## config.mk

```make
export PLATFORM = ihp-sg13g2
export DESIGN_NAME = and_or
export DESIGN_NICKNAME = d
export VERILOG_FILES = /design/src/rtl/and_or.sv
export SDC_FILE = /design/constraint.sdc
export NUM_CORES = 1
export LEC_CHECK = 0
export BUFFER_PORTS_ARGS = -buffer_cell sg13g2_buf_2
export CAP_MARGIN = 20
export CORE_MARGIN = 20
export CORE_UTILIZATION = 40
export DETAILED_ROUTE_END_ITERATION = 16
export PLACE_DENSITY_LB_ADDON = 0.15
export SLEW_MARGIN = 20
export SYNTH_ARGS = -nofsm -noshare
export SYNTH_HDL_FRONTEND = slang
export SYNTH_SLANG_ARGS = --single-unit
```

## constraint.sdc

```tcl
create_clock -name clk -period 2.54 [get_ports clk]
set_input_delay 0.127 -clock clk [delete_from_list [all_inputs] [get_ports clk]]
set_output_delay 0.127 -clock clk [all_outputs]
set_load 0.01 [all_outputs]
```

## src/rtl/and_or.sv

```systemverilog
// and_or: three-input AND-OR gate f = (a & b) | c with a clocked sampling
// wrapper that keeps a registered result, a sticky coverage bitmap of the
// sampled {a,b,c} combinations and a saturating count of true results.
module and_or #(
  parameter int CNT_W = 16
) (
  input  logic             clk,
  input  logic             rst,
  input  logic             a,
  input  logic             b,
  input  logic             c,
  input  logic             en,
  output logic             f,
  output logic             f_q,
  output logic [7:0]       seen,
  output logic             all_seen,
  output logic [CNT_W-1:0] ones_cnt
);

  localparam logic [CNT_W-1:0] CNT_MAX = '1;
  localparam logic [CNT_W-1:0] CNT_ONE = CNT_W'(1);

  logic [2:0] idx;

  // Combinational gate result and coverage summary; neither depends on clk or rst.
  always_comb begin
    f        = (a & b) | c;
    idx      = {a, b, c};
    all_seen = &seen;
  end

  // Sample on enabled edges; reset wins over enable, counter sticks at all-ones.
  always_ff @(posedge clk) begin
    if (rst) begin
      f_q      <= 1'b0;
      seen     <= 8'h00;
      ones_cnt <= '0;
    end else if (en) begin
      f_q       <= f;
      seen[idx] <= 1'b1;
      if (f && (ones_cnt != CNT_MAX)) begin
        ones_cnt <= ones_cnt + CNT_ONE;
      end
    end
  end

endmodule

```

==> results of run 1 <==
[registers in the layout, indices dropped and copies added, names as in the netlist]
name / cells
f_q: 1
ones_cnt: 16
seen: 8
[synth_stat cells]
library cell   n
and4_1         2
and2_1         3
nand2_1        9
a221oi_1       2
or4_1          2
tiehi          1
nor2b_1        8
buf_1          3
o21ai_1        3
nor3_2         2
mux2_1         6
nor3_1         6
nor4_2         2
nand3_1       12
a21oi_1       14
a22oi_1        1
nor2_1        20
or4_2          1
nand2_2        1
nor4_1         2
dfrbpq_1      25
inv_1          9
nand4_1       12
[layout make-up]
cell class / count / area, um2 / area share [%]
multi-input combinational: 108 / 1090 / 36.74
timing repair buffer: 38 / 333.9 / 11.25
tie: 25 / 181.4 / 6.112
inverter: 9 / 48.99 / 1.650
clock inverter: 3 / 16.33 / 0.5501
clock buffer: 5 / 72.58 / 2.445
sequential: 25 / 1225 / 41.26
[power by group]
group,total [mW],internal [mW],switching [mW]
Combinational,0.0403,0.0134,0.0269
Clock,0.168,0.0765,0.0914
Sequential,0.547,0.541,0.00595
Total,0.755,0.631,0.124
[through the flow]
stage	worst slack (ns)	std cells	power [mW]	hold WS, ns
final	1.138	213	0.7550	0.1880
after global routing	1.074	213	0.7815	0.1931
after CTS	1.146	213	0.7627	0.1809
after detailed placement	1.171	205	0.5945	0.2893
after global placement	1.247	205	0.5936	0.2846
after floorplan	1.367	170	0.5753	0.2674
[cells by family after synthesis]
group / after synthesis
AOI/OAI and AO/OA: 20
buffers and inverters: 12
DFF: 25
muxes: 6
other: 1
and+or+nand+nor: 82
[path summary, 6_finish.rpt]
check / startpoint / endpoint / slack [ns] / cells past startpoint
hold reg to reg: seen[2] / seen[2] / 0.30 / 2
setup / recovery: ones_cnt[1] / ones_cnt[10] / 1.14 / 4
setup reg to reg: ones_cnt[1] / ones_cnt[10] / 1.14 / 4
hold / removal: a / seen[0] / 0.19 / 4
[worst reg2reg max path, stage delays in order (launching register included)]
cell and delay [ns]:
dfrbpq_1 0.27, and4_1 0.24, nand4_1 0.34, nor4_2 0.24, mux2_1 0.20
[metal layers]
| layer | part of all wire [%] | track usage (%) | up-vias |
|---|---|---|---|
| Metal2 | 54 | 12.33 | 536 |
| Metal3 | 45 | 7.784 | 19 |
| Metal5 | 0 | 0 | - |
| Metal1 | - | - | 651 |
| Metal4 | 1.3 | 0 | 0 |
==> results.md, run 1 <==
* Cell taking the most area after synthesis: dfrbpq_1
* Outcome: finished, final reports clean
* Startpoint Class: flip-flop
* Vias/cell at 5.662
* Xor and xnor area share after synthesis at 0%
* CP Data Required Time at 2.63 ns
* Share of the synthesized area in the top cell type at 51.18%
* Clock skew at 0.006818 ns
* Initial antenna violation count at 0
* Synth cell types at 23
* H-tree depth at 2
* Final net count at 218
* CP Max Fanout at 8
* Ratio of cells with drive above 1 in the final layout at 20.19%
* Post-synth design cell area at 2393 um2
* Crit end category: flip-flop
* First-pass GRT wire length at 7.516 mm
* Die H at 117.4 um
* CTS Buffer Depth at 2
* Number of diodes at 0
* Setup CP Type: flip-flop to flip-flop
* CP Cell Sequence: and4_1 -> nand4_1 -> nor4_2 -> mux2_1
* Metal2 wire length at 2.616 mm
* Synth area leaders: dfrbpq_1 (51%), nor2_1 (6.1%), nand4_1 (5.5%)
* Buf/Inv on CP at 0
* GRT overflow at 0
* CTS buffer count at 5
* Max-Cap Viols at 0
* Cell family with most CP delay: simple AND/OR/NAND/NOR gates
* Max incr delay on CP at 0.34 ns
* Area growth, synth to finish at 24.03%
* Die area at 13770 um2
* Post-synthesis simple-gate area fraction at 32.90%
* Max transition margin at 86.08%
* Vias in the first global route at 1226
* Power density over the cells at 254.3 nW/um2
* HPWL Detailed at 3.841 mm
* Hold Crit Class: input port to flip-flop
* First-pass DRT Iterations at 4
* Design area at 2968 um2
* Max Transition Viols Final at 0
* Slowest CP cell: nand4_1
* Commonest non-fill, non-tap cells in the layout: buf_2 (32), dfrbpq_1 (25), tiehi (25)
* Avg Inst Size Synth at 16.39 um2
* Sequential cell area fraction in the yosys report at 51.18%
* Final hold violations at 0
* Maximum VDD drop at 2.275 mV
* Tap cells at 0
* RSZ-0062 raised after global routing: false
* Clock Root Buffer: buf_4
* Leakage at 167.7 nW
* Clk sinks at 25
* DR vias at 1206
* Synth Instances at 146
* ANT nets after route at 0
* Final setup vio count at 0
* Most common cell after layout, fill and taps aside: buf_2
* Worst slew pin tran at 0.3490 ns
* DRC Markers at 0
* Largest net degree at the start of global routing at 9
* Fin util at 53.82%
* # rows at 19
* Final WL at 4.849 mm
* Clock transition at path regs at 0.05 ns
* Per-cell routed wire length at 22.77 um
* Mux share of post-synthesis cell area at 4.549%
* Max-fanout violation count at 0
* Ports at 33
* CTS tree: built
* Port buffer count at 32
* YS warnings at 1
* Seq cells post-synth at 25
* Fin crit period at 1.402 ns
* Period Utilization, post-route at 55.21%
* Placed Instance Area at 2879 um2
* WL Metal4 at 65 um
* Gates resized, CTS repair at 0
* Arrival @ worst endpoint at 1.49 ns
* Die Span X at 117.4 um
* Post-CTS setup buffers at 0
* Post-CTS Hold Fix Bufs at 0
* Initial Util at 43.39%
* Setup TNS at 0 ns
* Gr usage total at 4.886%
* Worst-Skew Late Latency at 0.20 ns
* Largest family of logic cells by synthesized area: simple AND/OR/NAND/NOR gates
* Post-synthesis compound-gate area fraction at 8.111%
* RD Place Congestion at 0.4937
* First DRT Iteration DRCs at 97
* Fill count at 329
* Metal3 WL at 2.167 mm
* Core area at 5516 um2
* Peak Freq at 0.7131 GHz
(Power assumes the default switching activity.)
==> run 2: changes to the inputs <==
==> constraint.sdc (replaced) <==
create_clock -name clk -period 1.2 [get_ports clk]
set_input_delay 0.06 -clock clk [delete_from_list [all_inputs] [get_ports clk]]
set_output_delay 0.06 -clock clk [all_outputs]
set_load 0.01 [all_outputs]
==> run 2 against run 1 <==
  * Setup slack got worse by 1.1 ns
  * Highest routed layer unchanged
  * Die area unchanged
  * Combinational power increased by 140%
  * First-iteration DRC count increased by 11%
  * Clock power increased by 110%
  * Final cell count increased by 8.0%
  * Critical path depth increased by 1
==> results.md, run 2 (synthesized netlist as in run 1, its figures left out) <==
* Metal3 Use GR at 8.247%
* Final hold violations at 0
* Max-Cap Viols at 0
* Crit Reg-Reg Endpoint: ones_cnt[10]
* Commonest non-fill, non-tap cells in the layout: buf_2 (35), dfrbpq_1 (25), tiehi (25)
* Reg2reg start: ones_cnt[3]
* Fin crit period at 1.164 ns
* Clk sinks at 25
* Placed Instance Area at 2977 um2
* CP Data Required Time at 1.29 ns
* Per-cell routed wire length at 22.18 um
* GR Util Metal4 at 0%
* Initial antenna violation count at 0
* H-tree depth at 2
* Final net count at 235
* Max-fanout violation count at 0
* Most common cell after layout, fill and taps aside: buf_2
* Worst-Skew Late Latency at 0.20 ns
* Die H at 117.4 um
* Startpoint Class: flip-flop
* Final setup vio count at 0
* Placed cells at 218
* Clock transition at path regs at 0.05 ns
* Vias in the first global route at 1384
* GRT overflow at 0
* Worst slew pin tran at 0.2029 ns
* Largest net degree at the start of global routing at 9
* DRC Markers at 0
* Maximum VDD drop at 6.051 mV
* Period Utilization, post-route at 97.03%
* Max Transition Viols Final at 0
* Final WL at 5.102 mm
* Pwr Total at 1.596 mW
* Port buffer count at 32
* Crit path capture: ones_cnt[10]
* Setup CP Type: flip-flop to flip-flop
* Peak Freq at 0.8589 GHz
* DR vias at 1296
* GRT busiest layer: Metal2
* First-pass DRT Iterations at 4
* Vias/cell at 5.635
* Fin util at 56.88%
* # rows at 19
* Area growth, synth to finish at 31.08%
* Worst setup startpoint: ones_cnt[3]
* First DRT Iteration DRCs at 108
* Design area at 3137 um2
* Arrival @ worst endpoint at 1.26 ns
* Ratio of cells with drive above 1 in the final layout at 22.17%
* R2R depth at 5
* Power density over the cells at 508.9 nW/um2
* Reg-to-reg slack, setup at 0.04 ns
* Max transition margin at 91.91%
* RSZ-0062 raised after global routing: true
* Largest regs: ones_cnt (16), seen (8), f_q (1)
* Clock Root Buffer: buf_4
* CP Max Fanout at 5
* ANT nets after route at 0
* Tap cells at 0
* RD Place Congestion at 0.5022
* Outcome: finished, final reports clean
* Gr usage total at 5.292%
* Die area at 13770 um2
* First-pass GRT wire length at 8.272 mm
* CTS Buffer Depth at 2
* Ports at 33
* Post-CTS Hold Fix Bufs at 0
* Max reg flops at 16
* Number of diodes at 0
* Register with the highest flop count: ones_cnt
* Leakage at 158.5 nW
* CTS buffer count at 5
* Final cell count without fillers at 230
* Metal2 GRT Util at 13.60%
* Core area at 5516 um2
* Clock skew at 0.006405 ns
* Hold Crit Class: input port to flip-flop
* Crit end category: flip-flop
* Die Span X at 117.4 um
* Initial Util at 43.39%
* HPWL Detailed at 4.039 mm
* CTS tree: built
-- run 2: cell count changes in the layout (fill, tap and decap cells not counted), sizes merged --
cell,before,now
buf,43,60
-- run 2: worst max-delay path: stages, from the launching register on --
cell      delay, ns
dfrbpq_1       0.22
and4_1         0.21
nand4_1        0.12
buf_2          0.14
nor4_2         0.18
mux2_1         0.19
-- run 2: how the worst min path moves through the flow --
stage | to | from | slack (ns) | cells past startpoint
2_1_floorplan | ones_cnt[5] | en | 0.20 | 2
3_5_place_dp | seen[0] | seen[0] | 0.29 | 2
6_report | seen[4] | b | 0.13 | 4
5_1_grt | seen[1] | a | 0.13 | 4
3_3_place_gp | seen[0] | seen[0] | 0.28 | 2
4_1_cts | seen[0] | a | 0.12 | 4
-- run 2: repair_timing --
action	in CTS	in global routing
gates resized for setup	0	4
setup buffers	0	4
setup endpoints to repair	1	13
pin swaps	0	2
-- run 2: metrics by stage --
stage / worst slack, ns / setup TNS, ns / hold slack (ns)
floorplan: 0.02653 / 0 / 0.2004
global placement: -0.01842 / -0.01842 / 0.2845
detailed placement: 0.01100 / 0 / 0.2880
CTS: -0.009300 / -0.009300 / 0.1181
global route: -0.03242 / -0.04346 / 0.1327
finish: 0.03567 / 0 / 0.1277
-- run 2: where the power goes --
group / switching [mW] / internal, mW / total (mW)
Sequential: 0.00866 / 1.15 / 1.15
Combinational: 0.0633 / 0.0315 / 0.0949
Clock: 0.186 / 0.162 / 0.348
Total: 0.258 / 1.34 / 1.60
-- run 2: metal layers --
metal,vias to the layer above,routed length [um]
Metal5,-,0
Metal2,589,2776
Metal3,18,2249
Metal1,689,-
Metal4,0,76
-- run 2: area by class of cell --
cell class / count / area (um2)
inverter: 9 / 48.99
fill: 330 / 2379
multi-input combinational: 108 / 1116
clock buffer: 5 / 72.58
sequential: 25 / 1225
timing repair buffer: 55 / 477.2
clock inverter: 3 / 16.33
tie: 25 / 181.4
==> run 3: changes to the inputs <==
--- a/config.mk
+++ b/config.mk
@@ -7,6 +7,7 @@
 export LEC_CHECK = 0
 export BUFFER_PORTS_ARGS = -buffer_cell sg13g2_buf_2
 export CAP_MARGIN = 20
+export CORE_ASPECT_RATIO = 0.8
 export CORE_MARGIN = 20
 export CORE_UTILIZATION = 40
 export DETAILED_ROUTE_END_ITERATION = 16
==> run 3 against run 2 <==
  * Combinational power fell by 1%
  * Sequential share of layout area rose by 0.18 points
  * Critical path depth did not move
  * Critical endpoint unchanged
  * Largest power group unchanged
  * Setup slack improved by 0.018 ns
  * Sequential power barely moved
  * Via count fell by 0.77%
==> results.md, run 3 (synthesized netlist as in run 1, its figures left out) <==
* Outcome: finished, final reports clean
* Number of diodes at 0
* Initial Util at 43.35%
* # rows at 17
* Max-fanout violation count at 0
* Vias/cell at 5.591
* Fin crit period at 1.147 ns
* Setup CP Type: flip-flop to flip-flop
* Die Span X at 126.5 um
* Maximum VDD drop at 5.881 mV
* Peak Freq at 0.8721 GHz
* GRT overflow at 0
* Comb pwr share at 5.9%
* CP Cell Sequence: and4_1 -> nand4_1 -> buf_2 -> nor4_2 -> mux2_1
* First-pass GRT wire length at 8.402 mm
* RSZ-0062 raised after global routing: false
* Hold Crit Class: input port to flip-flop
* CP Data Required Time at 1.29 ns
* Cell family with most CP delay: simple AND/OR/NAND/NOR gates
* Crit end category: flip-flop
* ANT nets after route at 0
* H-tree depth at 2
* Final hold violations at 0
* Max incr delay on CP at 0.22 ns
* CP Max Fanout at 5
* Clock skew at 0.008931 ns
* Largest regs: ones_cnt (16), seen (8), f_q (1)
* Most common cell after layout, fill and taps aside: buf_2
* Tap cells at 0
* Slowest CP cell: dfrbpq_1
* Register with the highest flop count: ones_cnt
* Ratio of cells with drive above 1 in the final layout at 21.74%
* CTS tree: built
* Ports at 33
* Largest net degree at the start of global routing at 9
* First DRT Iteration DRCs at 74
* Power density over the cells at 511.8 nW/um2
* RD Place Congestion at 0.4834
* Port buffer count at 32
* Period Utilization, post-route at 95.55%
* Worst-Skew Late Latency at 0.20 ns
* R2R depth at 5
* Worst Hold Margin at 0.04579 ns
* Vias in the first global route at 1344
* Max Transition Viols Final at 0
* Max-Cap Viols at 0
* Core area at 5521 um2
* Area growth, synth to finish at 30.48%
* Leakage at 160.4 nW
* Stages on worst setup path at 5
* Clock power share at 22.0%
* Max reg flops at 16
* Final setup vio count at 0
* DRC Markers at 0
* Commonest non-fill, non-tap cells in the layout: buf_2 (35), dfrbpq_1 (25), tiehi (25)
* Final net count at 235
* Max transition margin at 88.88%
* Die H at 109.2 um
* Setup TNS at 0 ns
* CTS Buffer Depth at 2
* Gr usage total at 5.333%
* Clock transition at path regs at 0.05 ns
* Buf/Inv on CP at 1
* Post-CTS Hold Fix Bufs at 0
* HPWL Detailed at 4.223 mm
* Initial antenna violation count at 0
* Die area at 13810 um2
* Startpoint Class: flip-flop
* Switch share at 16.30%
* Clock Root Buffer: buf_4
* Clk sinks at 25
* CTS buffer count at 5
* Hold Path Depth at 2
* Per-cell routed wire length at 22.26 um
* Arrival @ worst endpoint at 1.24 ns
* Worst slew pin tran at 0.2787 ns
* DR vias at 1286
* Sequential fraction of design power at 72.2%
* Internal Pwr Total at 1.338 mW
* Design area at 3123 um2
* First-pass DRT Iterations at 4
* Fill count at 321
* Placed Instance Area at 2983 um2
* Final WL at 5.119 mm
* P_sw at 0.2605 mW
-- run 3: changes by cell type in the layout (fill, tap and decap cells not counted) --
cell    delta
nor4_1     +1
nor4_2     -1
nor3_2     -1
nor2_2     +1
nor3_1     +1
nor2_1     -1
-- run 3: final timing paths --
check	from	endpoint	slack [ns]
setup / recovery	ones_cnt[3]	ones_cnt[10]	0.05
hold reg to reg	seen[2]	seen[2]	0.30
hold / removal	rst	ones_cnt[5]	0.05
setup reg to reg	ones_cnt[3]	ones_cnt[10]	0.05
-- run 3: final cells by class --
type / count / area (um2) / share of cell area, %
flip-flops and latches: 25 / 1225 / 39.22
multi-input cells: 108 / 1101 / 35.27
repair buffers: 55 / 477.2 / 15.28
tie cells: 25 / 181.4 / 5.811
clock buffers: 5 / 72.58 / 2.324
inverters: 9 / 48.99 / 1.569
clock inverters: 3 / 16.33 / 0.5230
-- run 3: power groups by stage --
stage	Combinational, mW	Clock (mW)	Sequential (mW)
after floorplan	0.0437	0	1.17
after global placement	0.0909	0	1.17
after detailed placement	0.0934	0	1.17
after CTS	0.0941	0.361	1.15
after global routing	0.106	0.390	1.15
final	0.0937	0.351	1.15
-- run 3: timing repair --
action                     4_1_cts  5_1_grt
setup buffers                    0        3
setup endpoints to repair        4       14
pin swaps                        1        3
resized for setup                1        2
-- run 3: routing by layer --
metal	GRT usage, %	share of wire, %	up-vias	routed length (um)
Metal2	13.15	53	581	2712
Metal4	0	1.5	0	77
Metal5	0	0	-	0
Metal3	8.681	45	18	2329
Metal1	-	-	687	-
-- run 3: metrics by stage --
stage	total power [mW]	util [%]	std cells	setup slack, ns
final	1.598	56.56	230	0.05337
after global routing	1.649	56.56	230	0.002297
after floorplan	1.218	-	170	0.02653
after global placement	1.260	54.03	219	0.01510
after detailed placement	1.263	54.03	219	-0.01520
after CTS	1.608	55.77	227	-0.005754
